==> src/rtl/twiddle_gen.sv <==
// Streaming radix-2 FFT twiddle generator: emits W_N^k, k = 0..N/2-1, from one
// quarter-wave cosine table, through a two-stage valid/ready pipeline.
module twiddle_gen #(
  parameter int DATA_W    = 16,
  parameter int LOG2_NMAX = 6
) (
  input  logic                                 clk,
  input  logic                                 rst_n,
  input  logic                                 start,
  input  logic [$clog2(LOG2_NMAX+1)-1:0]       log2_n,
  input  logic                                 inverse,
  output logic                                 busy,
  output logic                                 out_valid,
  input  logic                                 out_ready,
  output logic signed [DATA_W-1:0]             out_re,
  output logic signed [DATA_W-1:0]             out_im,
  output logic [LOG2_NMAX-2:0]                 out_idx,
  output logic                                 out_last
);

  localparam int LN_W = $clog2(LOG2_NMAX + 1);
  localparam int K_W  = LOG2_NMAX - 1;
  localparam int Q    = 1 << (LOG2_NMAX - 2);
  localparam logic [K_W-1:0] R_MASK = K_W'(Q - 1);
  localparam logic [K_W-1:0] Q_K    = K_W'(Q);

  function automatic logic [(Q+1)*DATA_W-1:0] build_cos_tbl();
    logic [(Q+1)*DATA_W-1:0] t;
    real x, term, sum, scale;
    int  v;
    t     = '0;
    scale = real'((1 << (DATA_W - 1)) - 1);
    for (int i = 0; i <= Q; i++) begin
      x    = 3.14159265358979323846 * real'(i) / (2.0 * real'(Q));
      term = 1.0;
      sum  = 1.0;
      for (int n = 1; n <= 16; n++) begin
        term = -term * x * x / real'((2 * n - 1) * (2 * n));
        sum  = sum + term;
      end
      v = $rtoi(sum * scale + 0.5);
      if (v < 0) v = 0;
      if (i == 0) v = (1 << (DATA_W - 1)) - 1;
      if (i == Q) v = 0;
      t[i*DATA_W +: DATA_W] = v[DATA_W-1:0];
    end
    return t;
  endfunction

  localparam logic [(Q+1)*DATA_W-1:0] COS_TBL = build_cos_tbl();

  function automatic logic signed [DATA_W-1:0] tbl(input logic [K_W-1:0] i);
    return COS_TBL[int'(i)*DATA_W +: DATA_W];
  endfunction

  // Entries are never the most negative code, so this cannot overflow.
  function automatic logic signed [DATA_W-1:0] neg_if(input logic signed [DATA_W-1:0] v,
                                                      input logic n);
    return n ? -v : v;
  endfunction

  function automatic logic [LN_W-1:0] clamp_ln(input logic [LN_W-1:0] v);
    if (v < LN_W'(2)) return LN_W'(2);
    if (v > LN_W'(LOG2_NMAX)) return LN_W'(LOG2_NMAX);
    return v;
  endfunction

  typedef enum logic [1:0] {S_IDLE, S_RUN, S_DRAIN} state_e;

  state_e          state_q, state_d;
  logic [K_W-1:0]  k_q, k_d;
  logic [LN_W-1:0] ln_q, ln_d;
  logic            inv_q, inv_d;

  logic            vld_p1_q, quad_p1_q, negim_p1_q, last_p1_q;
  logic [K_W-1:0]  r_p1_q, idx_p1_q;

  logic                     vld_p2_q, last_p2_q;
  logic signed [DATA_W-1:0] re_p2_q, im_p2_q;
  logic [K_W-1:0]           idx_p2_q;

  logic                     en, issue;
  logic [K_W:0]             half_n;
  logic [K_W-1:0]           k_last, m;
  logic [LN_W-1:0]          sh;
  logic signed [DATA_W-1:0] cos_mag, sin_mag;

  assign en     = !vld_p2_q | out_ready;
  assign issue  = (state_q == S_RUN) && en;
  assign half_n = (K_W+1)'(1) << (ln_q - LN_W'(1));
  assign k_last = K_W'(half_n - (K_W+1)'(1));
  assign sh     = LN_W'(LOG2_NMAX) - ln_q;
  assign m      = k_q << sh;

  always_comb begin
    state_d = state_q;
    k_d     = k_q;
    ln_d    = ln_q;
    inv_d   = inv_q;
    case (state_q)
      S_IDLE: begin
        if (start) begin
          state_d = S_RUN;
          k_d     = '0;
          ln_d    = clamp_ln(log2_n);
          inv_d   = inverse;
        end
      end
      S_RUN: begin
        if (en) begin
          if (k_q == k_last) state_d = S_DRAIN;
          else               k_d     = k_q + K_W'(1);
        end
      end
      S_DRAIN: begin
        if (vld_p2_q && out_ready && last_p2_q) state_d = S_IDLE;
      end
      default: state_d = S_IDLE;
    endcase
  end

  always_ff @(posedge clk or negedge rst_n) begin
    if (!rst_n) begin
      state_q <= S_IDLE;
      k_q     <= '0;
      ln_q    <= LN_W'(2);
      inv_q   <= 1'b0;
    end else begin
      state_q <= state_d;
      k_q     <= k_d;
      ln_q    <= ln_d;
      inv_q   <= inv_d;
    end
  end

  // Stage 1: quadrant, offset within quadrant and imaginary sign
  always_ff @(posedge clk or negedge rst_n) begin
    if (!rst_n) begin
      vld_p1_q   <= 1'b0;
      quad_p1_q  <= 1'b0;
      negim_p1_q <= 1'b0;
      last_p1_q  <= 1'b0;
      r_p1_q     <= '0;
      idx_p1_q   <= '0;
    end else if (en) begin
      vld_p1_q   <= issue;
      quad_p1_q  <= m[K_W-1];
      negim_p1_q <= !inv_q;
      last_p1_q  <= (k_q == k_last);
      r_p1_q     <= m & R_MASK;
      idx_p1_q   <= k_q;
    end
  end

  // In the second quadrant cos and sin swap table ends and cos turns negative.
  assign cos_mag = quad_p1_q ? tbl(Q_K - r_p1_q) : tbl(r_p1_q);
  assign sin_mag = quad_p1_q ? tbl(r_p1_q) : tbl(Q_K - r_p1_q);

  // Stage 2: table read and negation into the output registers
  always_ff @(posedge clk or negedge rst_n) begin
    if (!rst_n) begin
      vld_p2_q  <= 1'b0;
      last_p2_q <= 1'b0;
      re_p2_q   <= '0;
      im_p2_q   <= '0;
      idx_p2_q  <= '0;
    end else if (en) begin
      vld_p2_q  <= vld_p1_q;
      last_p2_q <= last_p1_q;
      re_p2_q   <= neg_if(cos_mag, quad_p1_q);
      im_p2_q   <= neg_if(sin_mag, negim_p1_q);
      idx_p2_q  <= idx_p1_q;
    end
  end

  assign busy      = (state_q != S_IDLE);
  assign out_valid = vld_p2_q;
  assign out_re    = re_p2_q;
  assign out_im    = im_p2_q;
  assign out_idx   = idx_p2_q;
  assign out_last  = last_p2_q;

endmodule

==> config.mk <==
export PLATFORM = asap7
export DESIGN_NAME = twiddle_gen
export DESIGN_NICKNAME = d
export VERILOG_FILES = /design/src/rtl/twiddle_gen.sv
export SDC_FILE = /design/constraint.sdc
export NUM_CORES = 1
export LEC_CHECK = 0
export BUFFER_PORTS_ARGS = -buffer_cell BUFx3_ASAP7_75t_R
export CAP_MARGIN = 10
export CELL_PAD_IN_SITES_DETAIL_PLACEMENT = 1
export CELL_PAD_IN_SITES_GLOBAL_PLACEMENT = 1
export CORE_UTILIZATION = 52
export CORNER = TC
export CTS_CLUSTER_DIAMETER = 15
export DETAILED_ROUTE_END_ITERATION = 8
export PLACE_DENSITY_LB_ADDON = 0.1
export SYNTH_ARGS = -nofsm -noshare
export SYNTH_HDL_FRONTEND = slang
export SYNTH_SLANG_ARGS = --single-unit
==> constraint.sdc <==
# times in ps, capacitances in fF
create_clock -name clk -period 800 [get_ports clk]
set_input_delay 160 -clock clk [delete_from_list [all_inputs] [get_ports clk]]
set_output_delay 160 -clock clk [all_outputs]
set_load 1 [all_outputs]
==> asap7_excerpts/config.mk <==
# Some lines of asap7/config.mk
# The design's config.mk overrides what is set with ?=.
export DONT_USE_CELLS          = *x1p*_ASAP7* *xp*_ASAP7*
export DONT_USE_CELLS          += SDF* ICG*
export IO_PLACER_H             ?= M4
export IO_PLACER_V             ?= M5
export MIN_ROUTING_LAYER       ?= M2
export MIN_CLK_ROUTING_LAYER   ?= M4
export MAX_ROUTING_LAYER       ?= M7
==> asap7_excerpts/tech.lef <==
# Some lines of asap7/lef/asap7_tech_1x_201209.lef
LAYER M1
  TYPE ROUTING ;
  DIRECTION VERTICAL ;
  PITCH 0.036 ;
  WIDTH 0.018 ;
END M1
LAYER M2
  TYPE ROUTING ;
  DIRECTION HORIZONTAL ;
  WIDTH 0.018 ;
  PITCH 0.045 0.036 ;
END M2
LAYER M3
  TYPE ROUTING ;
  DIRECTION VERTICAL ;
  PITCH 0.036 ;
  WIDTH 0.018 ;
END M3
LAYER M4
  TYPE ROUTING ;
  DIRECTION HORIZONTAL ;
  PITCH 0.048 ;
  WIDTH 0.024 ;
END M4
LAYER M5
  TYPE ROUTING ;
  DIRECTION VERTICAL ;
  PITCH 0.048 ;
  WIDTH 0.024 ;
END M5
LAYER M6
  TYPE ROUTING ;
  DIRECTION HORIZONTAL ;
  PITCH 0.064 ;
  WIDTH 0.032 ;
END M6
LAYER M7
  TYPE ROUTING ;
  DIRECTION VERTICAL ;
  PITCH 0.064 ;
  WIDTH 0.032 ;
  TYPE ROUTING ;
  DIRECTION VERTICAL ;
END M7
# Some lines of asap7/lef/asap7sc7p5t_28_R_1x_220121a.lef
SITE asap7sc7p5t
  CLASS CORE ;
  SIZE 0.054 BY 0.270 ;
END asap7sc7p5t
==> asap7_excerpts/setRC.tcl <==
# Some lines of asap7/setRC.tcl
# kohm/um and fF/um, for estimates until the routed wires are extracted.
set_layer_rc -layer M2 -resistance 4.62311E-02 -capacitance 1.84542E-01
set_layer_rc -layer M3 -resistance 3.63251E-02 -capacitance 1.53955E-01
set_layer_rc -layer M4 -resistance 2.03083E-02 -capacitance 1.89434E-01
set_layer_rc -layer M5 -resistance 1.93005E-02 -capacitance 1.71593E-01
set_layer_rc -layer M6 -resistance 1.18619E-02 -capacitance 1.76146E-01
set_layer_rc -layer M7 -resistance 1.25311E-02 -capacitance 1.47030E-01
set_wire_rc -signal -resistance 3.23151E-02 -capacitance 1.73323E-01
set_wire_rc -clock -resistance 5.13971E-02 -capacitance 1.44549E-01
==> asap7_excerpts/cells.lib <==
/* Parts of the Liberty data used for synthesis and timing (excerpt, values as in the source).
   Cells: for some kinds of gate, the type with the most total area after synthesis of run 1. Some
   cells of the worst setup path after layout of run 1 are included. Some of that path's arcs have
   their delay table, in full. All files have the units and conditions of the first. Other cells,
   attributes and tables are omitted. */
/* asap7/lib/NLDM/asap7sc7p5t_AO_RVT_TT_nldm_211120.lib.gz */
library (asap7sc7p5t_AO_RVT_TT_nldm_211120) {
  delay_model : table_lookup;
  capacitive_load_unit (1,ff);
  leakage_power_unit : "1pW";
  time_unit : "1ps";
  voltage_unit : "1V";
  nom_temperature : 25;
  nom_voltage : 0.7;
  operating_conditions (PVT_0P7V_25C) {
    process : 1;
    temperature : 25;
    voltage : 0.7;
  }
  cell (AO21x1_ASAP7_75t_R) {
    area : 0.08748;
    leakage_power () {
      value : 121.333;
    }
    pin (Y) {
      direction : output;
      function : "(A1 * A2) + (B)";
    }
    pin (A1) {
      direction : input;
      capacitance : 0.556025;
    }
    pin (A2) {
      direction : input;
      capacitance : 0.57002;
    }
    pin (B) {
      direction : input;
      capacitance : 0.570737;
    }
  }
}
/* asap7/lib/NLDM/asap7sc7p5t_OA_RVT_TT_nldm_211120.lib.gz */
library (asap7sc7p5t_OA_RVT_TT_nldm_211120) {
  lu_table_template (delay_template_7x7_x1) {
    variable_1 : input_net_transition;
    variable_2 : total_output_net_capacitance;
  }
  cell (OA211x2_ASAP7_75t_R) {
    area : 0.11664;
    pin (Y) {
      direction : output;
      function : "(A1 * B * C) + (A2 * B * C)";
      timing () {
        related_pin : "A2";
        timing_sense : positive_unate;
        timing_type : combinational;
        cell_fall (delay_template_7x7_x1) {
          index_1 ("5, 10, 20, 40, 80, 160, 320");
          index_2 ("1.44, 2.88, 5.76, 11.52, 23.04, 46.08, 92.16");
          values ( \
            "31.5578, 35.5282, 41.8861, 52.5695, 72.0952, 109.872, 184.95", \
            "32.887, 36.8456, 43.1907, 53.945, 73.4635, 111.245, 186.321", \
            "35.7935, 39.7477, 46.1009, 56.8596, 76.3913, 114.163, 189.254", \
            "42.454, 46.3592, 52.7151, 63.1819, 82.8913, 120.75, 195.743", \
            "53.2941, 57.3994, 63.9327, 74.7721, 94.315, 132.015, 206.982", \
            "68.507, 72.948, 79.8174, 90.9587, 110.754, 148.618, 223.711", \
            "90.3945, 95.163, 102.684, 114.278, 134.36, 172.45, 247.637" \
          );
        }
      }
    }
    pin (A1) {
      direction : input;
      capacitance : 0.488092;
    }
    pin (A2) {
      direction : input;
      capacitance : 0.516908;
    }
    pin (B) {
      direction : input;
      capacitance : 0.393812;
    }
    pin (C) {
      direction : input;
      capacitance : 0.404454;
    }
  }
}
/* asap7/lib/NLDM/asap7sc7p5t_SEQ_RVT_TT_nldm_220123.lib */
library (asap7sc7p5t_SEQ_RVT_TT_nldm_220123) {
  lu_table_template (delay_template_7x7) {
    variable_1 : input_net_transition;
    variable_2 : total_output_net_capacitance;
  }
  cell (DFFASRHQNx1_ASAP7_75t_R) {
    area : 0.37908;
    leakage_power () {
      value : 288.555;
    }
    pin (QN) {
      direction : output;
      function : "IQN";
      timing () {
        related_pin : "CLK";
        timing_sense : non_unate;
        timing_type : rising_edge;
        cell_rise (delay_template_7x7) {
          index_1 ("5, 10, 20, 40, 80, 160, 320");
          index_2 ("0.72, 1.44, 2.88, 5.76, 11.52, 23.04, 46.08");
          values ( \
            "51.286, 56.4726, 65.0016, 79.1087, 103.387, 149.391, 240.437", \
            "53.0107, 58.1956, 66.7304, 80.8384, 105.117, 151.12, 242.151", \
            "56.3661, 61.5683, 70.0939, 84.197, 108.496, 154.343, 245.679", \
            "61.9452, 67.1315, 75.668, 89.7751, 114.05, 160.054, 251.087", \
            "69.8395, 75.034, 83.5705, 97.6775, 121.97, 167.944, 259.157", \
            "80.5917, 85.7686, 94.3048, 108.414, 132.658, 178.637, 269.669", \
            "94.6007, 99.7828, 108.309, 122.414, 146.703, 192.672, 283.54" \
          );
        }
      }
    }
    pin (CLK) {
      direction : input;
      capacitance : 0.462899;
    }
    pin (D) {
      direction : input;
      capacitance : 0.561679;
    }
    pin (RESETN) {
      direction : input;
      capacitance : 0.73979;
    }
    pin (SETN) {
      direction : input;
      capacitance : 1.07945;
    }
    ff (IQN,IQNN) {
      clear : "!SETN";
      clocked_on : "CLK";
      next_state : "!D";
      preset : "!RESETN";
    }
  }
}
/* asap7/lib/NLDM/asap7sc7p5t_SIMPLE_RVT_TT_nldm_211120.lib.gz */
library (asap7sc7p5t_SIMPLE_RVT_TT_nldm_211120) {
  lu_table_template (delay_template_7x7_x1) {
    variable_1 : input_net_transition;
    variable_2 : total_output_net_capacitance;
  }
  cell (AND2x2_ASAP7_75t_R) {
    area : 0.08748;
    pin (Y) {
      direction : output;
      function : "(A * B)";
      timing () {
        related_pin : "B";
        timing_sense : positive_unate;
        timing_type : combinational;
        cell_fall (delay_template_7x7_x1) {
          index_1 ("5, 10, 20, 40, 80, 160, 320");
          index_2 ("1.44, 2.88, 5.76, 11.52, 23.04, 46.08, 92.16");
          values ( \
            "19.0076, 22.1021, 27.4, 37.0981, 55.9564, 93.4625, 168.359", \
            "20.6979, 23.8095, 29.1045, 38.8141, 57.6798, 95.1968, 170.106", \
            "24.3725, 27.4639, 32.7735, 42.4365, 61.305, 98.8263, 173.737", \
            "30.8326, 34.0313, 39.3245, 49.0644, 67.8802, 105.382, 180.273", \
            "39.9316, 43.3393, 48.9381, 58.8166, 77.7734, 115.191, 190.062", \
            "52.7046, 56.5145, 62.5248, 72.6568, 91.5942, 129.17, 203.843", \
            "70.514, 74.9035, 81.5415, 92.181, 111.274, 148.692, 223.792" \
          );
        }
      }
    }
    pin (A) {
      direction : input;
      capacitance : 0.483326;
    }
    pin (B) {
      direction : input;
      capacitance : 0.526322;
    }
  }
  cell (NAND2x1_ASAP7_75t_R) {
    area : 0.08748;
    leakage_power () {
      value : 91.2355;
    }
    pin (Y) {
      direction : output;
      function : "(!A) + (!B)";
    }
    pin (A) {
      direction : input;
      capacitance : 0.990183;
    }
    pin (B) {
      direction : input;
      capacitance : 0.990331;
    }
  }
}
Word level (Yosys, flattened, before mapping)

Cells that the tools add are included.

Flip-flop bits (word level): 63
Input bits: 8
Output and inout bits: 40
Logic and storage cells: 72

Add/sub/neg operators: 7
$lt $le $gt $ge: 2
Equality and inequality tests: 8
Shifts and indexed selects: 4
Muxes and demuxes: 24
Bitwise operators: 1
Reductions and logical operators: 11

Operator list:

| operator                                                     | number |
|---|---|
| indexed part select 272 x 10 -> 16 bit, first input constant | 1 |
| indexed part select 272 x 9 -> 16 bit, first input constant  | 1 |
| two-way mux 16 bit                                           | 4 |
| negation 16 bit                                              | 2 |
| two-way mux 5 bit                                            | 3 |
| two-way mux 3 bit                                            | 4 |
| case mux 5 bit (2 select lines)                              | 1 |
| two-way mux 2 bit                                            | 4 |
| != test 2 bit, second input constant                         | 4 |
| AND reduction 4 bit                                          | 2 |
| two-way mux 1 bit                                            | 7 |
| case mux 2 bit (3 select lines)                              | 1 |
| adder 5 x 1 -> 5 bit, second input constant                  | 1 |
| == test 5 bit                                                | 1 |
| left shift 1 x 3 -> 5 bit, first input constant              | 1 |
| left shift 5 x 3 -> 5 bit                                    | 1 |
| subtractor 5 x 1 -> 5 bit, second input constant             | 1 |
| subtractor 5 x 4 -> 5 bit, first input constant              | 1 |
| nonzero test 2 bit                                           | 2 |
| greater-than comparator 3 bit, second input constant         | 1 |
| logical AND 1 bit                                            | 3 |
| less-than comparator 3 x 2 -> 1 bit, second input constant   | 1 |
| subtractor 3 x 1 -> 3 bit, second input constant             | 1 |
| subtractor 3 bit, first input constant                       | 1 |
| 7 further kinds                                              | 8 |

Logic depth before layout (Yosys ltp)

Gate-level depths: netlist of run 1.

Depth in word-level cells: 9
Gate-level depth with buffers: 9
Mapped depth without buffers: 6

Least setup slack after synthesis of run 1

Ideal clock, no wire load.

Path kind: input to register
Start point: in out_ready
End point: reg k_q[2]
Setup time: 20.5 ps
Data arrival time: 324.9 ps
Required time: 779.5 ps
Path slack: 454.6 ps
Cell stages on the path: 6
Path buffers: 0
Cell sequence: OR2x2 -> AND3x1 -> AND2x2 -> AO32x1 -> AND3x1 -> AO221x2

Cells in the longest elaborated chain, start to end: 3

RTL lines:

| what                                 | RTL line | text |
|---|---|---|
| from (decl)                          | 14       | `input logic out_ready,` |
| bitwise OR 1 bit                     | 88       | `assign en = !vld_p2_q \| out_ready;` |
| != test 2 bit (no source line)       | -        |  |
| AND reduction 4 bit (no source line) | -        |  |
| to (signal assigned)                 | 130      | `k_q <= k_d;` |
| to (decl)                            | 71       | `logic [K_W-1:0] k_q, k_d;` |

No other way between the ends.
A chain may end at the register's enable or synchronous reset.

Worst setup path after layout of run 1

Start point: reg r_p1_q[3]
End point: reg im_p2_q[11] (netlist: out_im[11])

Cells in the longest elaborated chain, start to end: 5
Elaborated cells on any way between the ends: 6
Classes of those cells: add/sub (2); shift (2); mux (2)

RTL lines:

| what                                   | RTL line | text |
|---|---|---|
| from (decl)                            | 76       | `logic [K_W-1:0] r_p1_q, idx_p1_q;` |
| from (signal assigned)                 | 150      | `r_p1_q <= m & R_MASK;` |
| subtractor 5 x 4 -> 5 bit              | 157      | `assign sin_mag = quad_p1_q ? tbl(r_p1_q) : tbl(Q_K - r_p1_q);` |
| indexed part select 272 x 10 -> 16 bit | 53       | `return COS_TBL[int'(i)*DATA_W +: DATA_W];` |
| two-way mux 16 bit *                   | 157      |  |
| negation 16 bit                        | 59       | `return n ? -v : v;` |
| two-way mux 16 bit *                   | 59       |  |
| to (signal assigned)                   | 171      | `im_p2_q <= neg_if(sin_mag, negim_p1_q);` |
| to (decl)                              | 79       | `logic signed [DATA_W-1:0] re_p2_q, im_p2_q;` |

Every way passes the cells marked *; elsewhere a longest branch is shown, timed or not.

The excerpt's cells in the synthesized netlist of run 1

Instances and area:

| cell type        | number | area (um^2) |
|---|---|---|
| DFFASRHQNx1      | 63     | 23.882 |
| AO21x1           | 85     | 7.436 |
| NAND2x1          | 50     | 4.374 |
| AND2x2           | 34     | 2.974 |
| OA211x2          | 23     | 2.683 |
| other types (42) | 375    | 36.785 |
| total            | 630    | 78.134 |

Slew, load and delay along the final worst setup path of run 1

Extracted parasitics: loads include the wires, and delays are computed at the effective capacitance, not at the whole load.

Path kind: register to register
Launch clock arrival: 62.9 ps

Arc by arc:

| cell type   | timing arc | transitions  | wire delay to the input (ps) | input transition (ps) | fanout | load capacitance (fF) | cell delay (ps) |
|---|---|---|---|---|---|---|---|
| DFFASRHQNx1 | CLK to QN  | rise to rise | 0.0                          | 21.7                  | 1      | 0.73                  | 56.9 |
| BUFx3       | A to Y     | rise to rise | 0.1                          | 18.7                  | 62     | 48.56                 | 73.0 |
| INVx2       | A to Y     | rise to fall | 23.0                         | 175.1                 | 31     | 26.05                 | 97.5 |
| AND2x2      | B to Y     | fall to fall | 5.9                          | 131.1                 | 2      | 1.35                  | 47.8 |
| OA211x2     | A2 to Y    | fall to fall | 0.1                          | 14.2                  | 1      | 0.71                  | 32.1 |
| OR3x1       | A to Y     | fall to fall | 0.1                          | 16.1                  | 2      | 1.83                  | 33.7 |
| OA33x2      | B2 to Y    | fall to fall | 0.1                          | 20.0                  | 1      | 1.38                  | 39.9 |
| OAI21x1     | B to Y     | fall to rise | 0.1                          | 17.1                  | 1      | 0.64                  | 9.1 |

Data arrival time: 482.2 ps
Required time: 844.4 ps
Path slack: 362.2 ps

==> results.md, run 1 <==
- **final setup TNS** 0 ps
- **power dissipated by switching net loads** 352.2 uW
- **average routed wire per standard cell** 2.416 um
- **setup repair after global routing missed its margin** no
- **Post-Synthesis Cell Area** 78.13 sq um
- **fill count** 1,126
- **M4 Track Usage GR** 2.199%
- **number of hold buffers added after cts** 0
- **worst stage delay on the critical path** 98 ps
- **clock tree from TritonCTS** done
- **Slew HR** 32.53%
- **critical path class** flip-flop to flip-flop
- **overall die width** 14.26 um
- **hold wc startpoint** vld_p1_q
- **number of levels the H-tree was split into** 3
- **Final Skew** 4.091 ps
- **DPL Wire Length** 1295 um
- **max-cap check violation count** 0
- **final antenna diode count** 0
- **Setup Buffers After CTS** 0
- **share of the clock period used by the worst path after layout** 54.73%
- **GR Util M2** 24.05%
- **Pwr Density** 9436 nW/um^2
- **total die area** 203.3 sq um
- **PostCTS Resize Cnt** 0
- **post-detailed-route DRC marker count** 0
- **largest net degree at the start of global routing** 63
- **worst slack on hold paths** 52.29 ps
- **drt first pass iters** 4
- **via density per instance** 7.862
- **final-report setup violation count** 0
- **register-to-register setup slack** 362 ps
- **top achievable clock speed** 2284 MHz
- **slowest CP cell** INVx2_ASAP7_75t_R
- **sort of element at the end of the critical path** flip-flop
- **proportion of power drawn by the clock network** 8.6%
- **combinational share of power** 66.4%
- **leftover overflow at the end of global routing** 0
- **crit-path max FO** 62
- **count of cell types in the netlist** 47
- **deepest clock path buffer count** 2
- **number of slew-limit violations in the final report** 0
- **Top Ports** 48
- **synthesis-to-finish area growth** 8.323%
- **Hold EP** out_valid
- **M3 Track Usage GR** 25.62%
- **TritonCTS buffer count** 9
- **data required time at the worst endpoint** 844 ps
- **VDD IR max** 0.001988 V
- **category of the worst setup path launch point** flip-flop
- **worst reg-to-reg path cell count** 7
- **Iteration-0 DRC Markers** 167
- **Reg clk slew, reported paths** 22 ps
- **first-pass GRT wire length** 3011 um
- **Arrival @ worst endpoint** 482 ps
- **final cell count without fillers** 790
- **most utilized layer in the global route result** M3
- **Final Util** 57.08%
- **synthesized area divided by synthesized cell count** 0.1240 sq um
- **root cell of the clock tree** BUFx4_ASAP7_75t_R
- **switching share of power** 44.10%
- **total length of routed wires** 1909 um
- **final hold violations** 0
- **sequential share of power** 25.0%
- **clock period minus final worst setup slack** 437.8 ps
- **main area contributors after synthesis** DFFASRHQNx1_ASAP7_75t_R (31%), AO21x1_ASAP7_75t_R (9.5%), NAND2x1_ASAP7_75t_R (5.6%)
- **run status** completed
- **total number of vias** 6,211
- **share of final-layout standard cells stronger than drive strength 1** 29.71%
- **number of instances on the worst hold path** 1
- **global placer's final weighted congestion** 0.5953
- **Vert. Die Dim** 14.26 um
- **ordered list of cells on the worst path** BUFx3 -> INVx2 -> AND2x2 -> OA211x2 -> OR3x1 -> OA33x2 -> OAI21x1
- **number of cells produced by synthesis** 630
- **count of warnings emitted by yosys** 1
- **measured slew at the worst slew-check pin** 215.9 ps
- **port bufs** 47
- **standard-cell rows** 45
- **sequential share of the synthesized area** 30.57%
- **TritonCTS Sinks** 63
- **source of the worst register-to-register timing path** r_p1_q[3]
- **area of the core** 148.3 sq um
- **most repeated cell in the gate-level netlist after synthesis** AO21x1_ASAP7_75t_R
- **clock latency on the worst-skew pair** 64 ps
- **number of placed cells counting well taps** 775
- **area share of the largest cell type after synthesis** 30.57%
- **DRT antenna net count** 0
- **flop and latch count out of synthesis** 63
- **worst flop-to-flop path endpoint** out_im[11]
- **cell internal pwr** 446.4 uW
- **path category of the worst min-delay check** flip-flop to flip-flop
- **Final nets** 704
- **share of async-settable or async-resettable flops after synthesis** 100.0%
- **number of global-route vias before repair** 5,921
- **most area-hungry cell type in the Yosys netlist** DFFASRHQNx1_ASAP7_75t_R
- **starting density of the core** 52.69%
- **top cells by instance count after synthesis** AO21x1_ASAP7_75t_R (85), DFFASRHQNx1_ASAP7_75t_R (63), INVx1_ASAP7_75t_R (57)
- **most instantiated flip-flop cell in the synthesis netlist** DFFASRHQNx1_ASAP7_75t_R
- **GR Util All Layers** 11.33%
- **leakage power summed over all cells** 0.06154 uW
[cells in the final DEF (no fill, tap or decap), types with 3 or more instances in the layout]
master / n
AO21x1_ASAP7_75t_R: 85
DFFASRHQNx1_ASAP7_75t_R: 63
TIEHIx1_ASAP7_75t_R: 63
INVx1_ASAP7_75t_R: 57
BUFx3_ASAP7_75t_R: 57
NAND2x1_ASAP7_75t_R: 50
OA21x2_ASAP7_75t_R: 38
AND2x2_ASAP7_75t_R: 34
NOR2x1_ASAP7_75t_R: 27
OA211x2_ASAP7_75t_R: 23
OR3x1_ASAP7_75t_R: 22
AOI21x1_ASAP7_75t_R: 22
AND3x1_ASAP7_75t_R: 20
OAI21x1_ASAP7_75t_R: 15
AO221x1_ASAP7_75t_R: 12
OR2x2_ASAP7_75t_R: 11
OR4x1_ASAP7_75t_R: 10
BUFx4_ASAP7_75t_R: 9
XNOR2x2_ASAP7_75t_R: 8
AO32x1_ASAP7_75t_R: 8
AND4x1_ASAP7_75t_R: 8
OA222x2_ASAP7_75t_R: 5
AO22x1_ASAP7_75t_R: 5
NAND3x1_ASAP7_75t_R: 5
AOI211x1_ASAP7_75t_R: 4
INVx2_ASAP7_75t_R: 3
AOI22x1_ASAP7_75t_R: 3
XNOR2x1_ASAP7_75t_R: 3
OAI22x1_ASAP7_75t_R: 3
[worst max-delay path by stage]
stage / from / to / slack [ps] / cells past startpoint
final: r_p1_q[3] / out_im[11] / 362 / 7
after global routing: r_p1_q[3] / out_im[10] / 355 / 7
after CTS: r_p1_q[3] / out_im[11] / 380 / 7
after detailed placement: r_p1_q[3] / out_im[11] / 377 / 7
after global placement: r_p1_q[3] / out_im[11] / 384 / 7
after floorplan: out_ready / k_q[2] / 455 / 6
[cell type report]
cell class	count	area [sq um]	share of cell area (%)
multi-input cells	442	46.07	54.44
well taps	90	2.624	3.101
tie cells	63	2.756	3.256
clock buffers	11	1.298	1.533
flip-flops and latches	63	23.88	28.22
clock inverters	4	0.3499	0.4134
inverters	60	2.668	3.152
repair buffers	57	4.986	5.891
[flip-flops by register name, indices dropped and copies added, names as in the netlist]
signal,count
state_q,2
negim_p1_q,1
k_q,5
out_im,16
quad_p1_q,1
r_p1_q,4
idx_p1_q,5
out_valid,1
out_last,1
out_re,16
last_p1_q,1
inv_q,1
ln_q,3
out_idx,5
vld_p1_q,1
[layer usage]
metal	wire length (um)	vias to the layer above
M1	-	2275
M2	677	3497
M3	1040	374
M4	146	65
M5	45	0
M6	0	0
M7	0	-
[worst max-delay path: cells and delay by family (launching register included)]
family          cells  cell delay [ps]
buf+inv             2              170
flops               1               57
compound gates      3               81
simple gates        2               81
[cell families (layout without fill, tap and decap cells)]
group,Yosys count,after routing,share of synthesized area [%]
AO/OA/AOI/OAI,233,233,33.05
XOR/XNOR,13,13,2.724
adder cells (fa/ha/maj),1,1,0.1679
buffers and inverters,124,132,10.41
flip-flops,63,63,30.57
other,1,63,0.05598
AND/OR/NAND/NOR,195,195,23.03
[power groups by stage]
stage / Sequential, uW / Combinational [uW] / Clock [uW]
after global routing: 203 / 552 / 72.8
after global placement: 201 / 522 / 0
final: 199 / 531 / 68.7
after floorplan: 179 / 475 / 0
after CTS: 200 / 528 / 69.5
after detailed placement: 202 / 527 / 0
[metrics by stage]
| stage | worst slack [ps] | power [uW] | instance area, sq um |
|---|---|---|---|
| 6_report | 362.2 | 798.7 | 84.64 |
| 5_1_grt | 355.0 | 827.6 | 84.64 |
| 4_1_cts | 380.0 | 797.3 | 84.64 |
| 3_5_place_dp | 377.5 | 729.1 | 82.99 |
| 3_3_place_gp | 384.2 | 723.4 | 82.99 |
| 2_1_floorplan | 454.6 | 653.7 | 80.85 |
Power figures use the tool's default switching activity.
==> run 2: changes to the inputs <==
CORE_UTILIZATION = 44   (was 52)
clock period = 390 ps   (was 800 ps; I/O delays follow)
==> run 2 against run 1 <==
Against the previous run: worst hold slack got worse by 31 ps; non-clock buffer count grew 15; first-iteration DRC count grew 95%; via count grew 1.3%; die area is 16% higher; sequential share of layout area is 0.76 points lower; flip-flop and latch count unchanged; cell area up 2.8%; final cell count rose by 3.0%; wire length up 2.3%.
==> results.md, run 2 (synthesis gave the netlist of run 1 again) <==
- **total number of vias** 6,293, +1.3%
- **Worst Setup EP** out_im[3]
- **synthesis-to-finish area growth** 11.33%
- **wire length on M3** 950 um, -8.7%
- **Reg clk slew, reported paths** 22 ps, about the same
- **fill count** 1,234, +9.6%
- **Slew HR** 48.07%, +16 points
- **Pwr Density** 19,350 nW/um^2, +110%
- **deepest clock path buffer count** 2, unchanged
- **category of the worst setup path launch point** flip-flop
- **post-detailed-route DRC marker count** 0, unchanged
- **number of slew-limit violations in the final report** 0, unchanged
- **worst reg-to-reg path cell count** 7, unchanged
- **run status** completed
- **Final nets** 719, +2.1%
- **commonest cells after routing, fill and taps aside** AO21x1_ASAP7_75t_R (85), DFFASRHQNx1_ASAP7_75t_R (63), TIEHIx1_ASAP7_75t_R (63)
- **area of the core** 175.7 sq um, +19%
- **number of levels the H-tree was split into** 3, unchanged
- **most common cell after layout, fill and taps aside** AO21x1_ASAP7_75t_R
- **data required time at the worst endpoint** 450 ps, -395 ps
- **Top Ports** 48, unchanged
- **clock latency on the worst-skew pair** 64 ps, about the same
- **M4 wire length** 164 um, +12%
- **WL M2** 804 um, +19%
- **average routed wire per standard cell** 2.399 um, -0.71%
- **first-pass GRT wire length** 3071 um, +2.0%
- **Iteration-0 DRC Markers** 325, +95%
- **source of the worst register-to-register timing path** quad_p1_q
- **measured slew at the worst slew-check pin** 166.2 ps, -49.73 ps
- **standard-cell rows** 49, +8.9%
- **path category of the worst min-delay check** input port to asynchronous set/reset pin
- **Final Util** 49.49%, -7.6 points
- **port bufs** 47, unchanged
- **number of global-route vias before repair** 5,709, -3.6%
- **overall die width** 15.33 um, +7.5%
- **share of final-layout standard cells stronger than drive strength 1** 31.28%, +1.6 points
- **total length of routed wires** 1953 um, +2.3%
- **final setup TNS** 0 ps, unchanged
- **clock tree from TritonCTS** done
- **worst flop-to-flop path endpoint** out_im[3]
- **max-cap check violation count** 0, unchanged
- **TritonCTS Sinks** 63, unchanged
- **PostCTS Resize Cnt** 0, unchanged
- **via density per instance** 7.731, -1.7%
- **TritonCTS buffer count** 9, unchanged
- **total area of multi-input combinational cells** 46.07 sq um, unchanged
- **final cell count without fillers** 814, +3.0%
- **worst slack on hold paths** 21.78 ps, -30.51 ps
- **DPL Wire Length** 1359 um, +4.9%
- **largest net degree at the start of global routing** 63, unchanged
- **global placer's final weighted congestion** 0.5605, -5.8%
- **leftover overflow at the end of global routing** 0, unchanged
- **DRT antenna net count** 0, unchanged
- **top achievable clock speed** 2943 MHz, +29%
- **final hold violations** 0, unchanged
- **drt first pass iters** 4, unchanged
- **root cell of the clock tree** BUFx4_ASAP7_75t_R
- **setup repair after global routing missed its margin** no
- **final antenna diode count** 0, unchanged
- **starting density of the core** 44.46%, -8.2 points
- **GR Util All Layers** 10.36%, -0.96 points
- **number of hold buffers added after cts** 0, unchanged
- **crit-path max FO** 32, -48%
- **register-to-register setup slack** 50 ps, -312 ps
- **Critical path origin** quad_p1_q
- **VDD IR max** 0.004090 V, +110%
- **total die area** 234.9 sq um, +16%
- **critical path class** flip-flop to flip-flop
- **leakage power summed over all cells** 0.06543 uW, +6.3%
- **clock period minus final worst setup slack** 339.8 ps, -98.00 ps
- **share of the clock period used by the worst path after layout** 87.13%, +32 points
- **final-report setup violation count** 0, unchanged
- **number of placed cells counting well taps** 798, +3.0%
- **sort of element at the end of the critical path** flip-flop
- **Arrival @ worst endpoint** 400 ps, -83 ps
- **Final Skew** 5.026 ps, +0.9348 ps
- **register area** 23.88 sq um, unchanged
- **Vert. Die Dim** 15.33 um, +7.5%
- **Setup Buffers After CTS** 0, unchanged
-- run 2: cell types whose count changed in the layout (fill, tap and decap cells not counted) --
| cell | delta |
|---|---|
| BUFx2_ASAP7_75t_R | +1 |
| INVx5_ASAP7_75t_R | -1 |
| BUFx10_ASAP7_75t_R | +2 |
| BUFx6f_ASAP7_75t_R | +10 |
| BUFx3_ASAP7_75t_R | +5 |
| BUFx8_ASAP7_75t_R | -1 |
| INVx4_ASAP7_75t_R | -2 |
| INVx6_ASAP7_75t_R | +1 |
| INVx3_ASAP7_75t_R | +1 |
-- run 2: cell type report --
class | instances | area share (%)
Multi-Input combinational cell | 442 | 52.97
Sequential cell | 63 | 27.46
Timing Repair Buffer | 72 | 7.911
Tap cell | 98 | 3.285
Tie cell | 63 | 3.168
Inverter | 60 | 3.067
Clock buffer | 13 | 1.844
Clock inverter | 3 | 0.3017
-- run 2: metal layers --
layer | up-vias | share of wire (%) | track usage, %
M1 | 2307 | - | -
M2 | 3582 | 41 | 25.94
M3 | 372 | 49 | 20.21
M4 | 32 | 8.4 | 2.173
M5 | 0 | 1.7 | 2.189
M6 | 0 | 0 | 0
M7 | - | 0 | 0
-- run 2: power by group --
group | total (uW) | internal (uW) | switching [uW]
clock | 156 | 79.7 | 76.7
sequential | 391 | 316 | 75.6
combinational | 1140 | 559 | 577
total | 1680 | 954 | 729
-- run 2: worst min-delay path by stage --
stage	from	to	slack, ps
CTS	rst_n	out_re[7]	23
detailed placement	vld_p1_q	out_valid	57
global placement	vld_p1_q	out_valid	55
floorplan	rst_n	ln_q[1]	51
global route	rst_n	out_re[7]	22
finish	rst_n	out_re[7]	22
-- run 2: stage by stage --
stage	cell area, sq um	worst slack, ps	power (uW)
global placement	85.12	58.54	1520
finish	86.98	50.19	1683
detailed placement	85.12	51.92	1530
floorplan	80.85	107.7	1341
global route	86.98	42.11	1752
CTS	86.98	54.14	1686
-- run 2: worst max-delay path, stage by stage (launching register included) --
cell and delay (ps):
DFFASRHQNx1_ASAP7_75t_R 66, BUFx6f_ASAP7_75t_R 35, INVx1_ASAP7_75t_R 47, NAND2x1_ASAP7_75t_R 58
AOI21x1_ASAP7_75t_R 17, OR5x1_ASAP7_75t_R 49, OA211x2_ASAP7_75t_R 37, AO21x1_ASAP7_75t_R 23
==> run 3: changes to the inputs <==
PLACE_DENSITY = 0.88   (was unset)
PLACE_DENSITY_LB_ADDON = unset   (was 0.1)
==> run 3 against run 2 <==
Against the previous run: non-clock buffer count stayed put; clock skew is 0.11 ps lower; global-route usage is essentially flat; flip-flop and latch count unchanged; final cell count stayed put.
==> results.md, run 3 (synthesis gave the netlist of run 1 again) <==
- **worst reg-to-reg path cell count** 6, -1
- **share of final-layout standard cells stronger than drive strength 1** 31.28%, unchanged
- **starting density of the core** 44.46%, unchanged
- **sum of internal, switching and leakage power** 1666 uW, -1.0%
- **standard-cell rows** 49, unchanged
- **crit-path max FO** 12, -63%
- **number of global-route vias before repair** 6,025, +5.5%
- **TritonCTS Sinks** 63, unchanged
- **synthesis-to-finish area growth** 11.03%
- **Iteration-0 DRC Markers** 257, -21%
- **leftover overflow at the end of global routing** 0, unchanged
- **measured slew at the worst slew-check pin** 159.8 ps, -6.345 ps
- **data required time at the worst endpoint** 450 ps, about the same
- **first-pass GRT wire length** 3121 um, +1.6%
- **max-cap check violation count** 0, unchanged
- **share of the clock period used by the worst path after layout** 88.43%, +1.3 points
- **PostCTS Resize Cnt** 0, unchanged
- **number of slew-limit violations in the final report** 0, unchanged
- **run status** completed
- **Final nets** 719, unchanged
- **final setup TNS** 0 ps, unchanged
- **worst slack on hold paths** 21.49 ps, -0.2934 ps
- **area of the core** 175.7 sq um, unchanged
- **Top Ports** 48, unchanged
- **clock latency on the worst-skew pair** 67 ps, +3 ps
- **least setup slack across all paths after layout** 45.12 ps, -5.073 ps
- **number of hold buffers added after cts** 0, unchanged
- **final-report setup violation count** 0, unchanged
- **setup repair after global routing missed its margin** no
- **number of levels the H-tree was split into** 3, unchanged
- **via density per instance** 7.936, +2.7%
- **Reg clk slew, reported paths** 26 ps, +4 ps
- **category of the worst setup path launch point** flip-flop
- **GR Util All Layers** 10.38%, +0.021 points
- **DRT antenna net count** 0, unchanged
- **largest net degree at the start of global routing** 62, -1.6%
- **total length of routed wires** 1964 um, +0.56%
- **Setup Buffers After CTS** 0, unchanged
- **total number of vias** 6,460, +2.7%
- **Slew HR** 50.06%, +2.0 points
- **commonest cells after routing, fill and taps aside** AO21x1_ASAP7_75t_R (85), BUFx3_ASAP7_75t_R (65), DFFASRHQNx1_ASAP7_75t_R (63), TIEHIx1_ASAP7_75t_R (63), INVx1_ASAP7_75t_R (57)
- **deepest clock path buffer count** 2, unchanged
- **clock period minus final worst setup slack** 344.9 ps, +5.073 ps
- **fill count** 1,212, -1.8%
- **sort of element at the end of the critical path** flip-flop
- **leakage power summed over all cells** 0.06447 uW, -1.5%
- **path category of the worst min-delay check** input port to asynchronous set/reset pin
- **post-route design area** 86.75 sq um, -0.27%
- **TritonCTS buffer count** 9, unchanged
- **Vert. Die Dim** 15.33 um, unchanged
- **critical path class** flip-flop to flip-flop
- **VDD IR max** 0.003590 V, -12%
- **port bufs** 47, unchanged
- **Place WS** 58.68 ps, +6.764 ps
- **DPL Wire Length** 1364 um, +0.43%
- **global placer's final weighted congestion** 0.5640, +0.62%
- **average routed wire per standard cell** 2.413 um, +0.56%
- **final antenna diode count** 0, unchanged
- **total die area** 234.9 sq um, unchanged
- **Arrival @ worst endpoint** 405 ps, +5 ps
- **top achievable clock speed** 2900 MHz, -1.5%
- **most common cell after layout, fill and taps aside** AO21x1_ASAP7_75t_R
- **drt first pass iters** 4, unchanged
- **Final Skew** 4.912 ps, -0.1139 ps
- **overall die width** 15.33 um, unchanged
- **Pwr Density** 19,200 nW/um^2, -0.75%
- **root cell of the clock tree** BUFx4_ASAP7_75t_R
- **final hold violations** 0, unchanged
- **post-detailed-route DRC marker count** 0, unchanged
- **Area after DPL** 84.94 sq um, -0.21%
- **clock tree from TritonCTS** done
[run 3: routing by layer]
layer	vias up	global-route usage, %	wire length [um]
M1	2305	-	-
M2	3593	23.34	679
M3	502	22.02	1019
M4	60	2.704	217
M5	0	2.242	47
M6	0	0	0
M7	-	0	0
[run 3: report_power, final]
group / internal, uW / leakage [uW] / total (uW) / switching [uW]
Clock: 51.9 / 0.00191 / 140 / 88.2
Combinational: 555 / 0.0517 / 1120 / 568
Sequential: 315 / 0.0109 / 403 / 87.2
Total: 923 / 0.0645 / 1670 / 743
[run 3: final cells by class]
cell class | count | area [sq um] | area share (%)
tie cells | 63 | 2.756 | 3.176
multi-input cells | 442 | 46.07 | 53.11
clock inverters | 7 | 0.8894 | 1.025
clock buffers | 9 | 0.9185 | 1.059
well taps | 98 | 2.858 | 3.294
repair buffers | 72 | 6.707 | 7.731
inverters | 60 | 2.668 | 3.076
flip-flops and latches | 63 | 23.88 | 27.53
[run 3: final timing paths]
kind | from | end | slack (ps)
max | quad_p1_q | out_im[3] | 45
min | rst_n | out_im[14] | 21
max reg2reg | quad_p1_q | out_im[3] | 45
min reg2reg | vld_p1_q | out_valid | 54
max in group asynchronous | rst_n | out_im[12] | 260
min in group clk | inverse | inv_q | 28
[run 3: critical path, stage by stage (launching register included)]
cell and delay [ps]:
DFFASRHQNx1_ASAP7_75t_R 91, INVx1_ASAP7_75t_R 59, NAND2x1_ASAP7_75t_R 63, AOI21x1_ASAP7_75t_R 17, OR5x1_ASAP7_75t_R 48, OA211x2_ASAP7_75t_R 37
AO21x1_ASAP7_75t_R 23
[run 3: per-stage QoR]
step,util (%),std cells
after floorplan,-,692
after global placement,48.33,798
after detailed placement,48.33,798
after CTS,49.36,814
after global routing,49.36,814
final,49.36,814
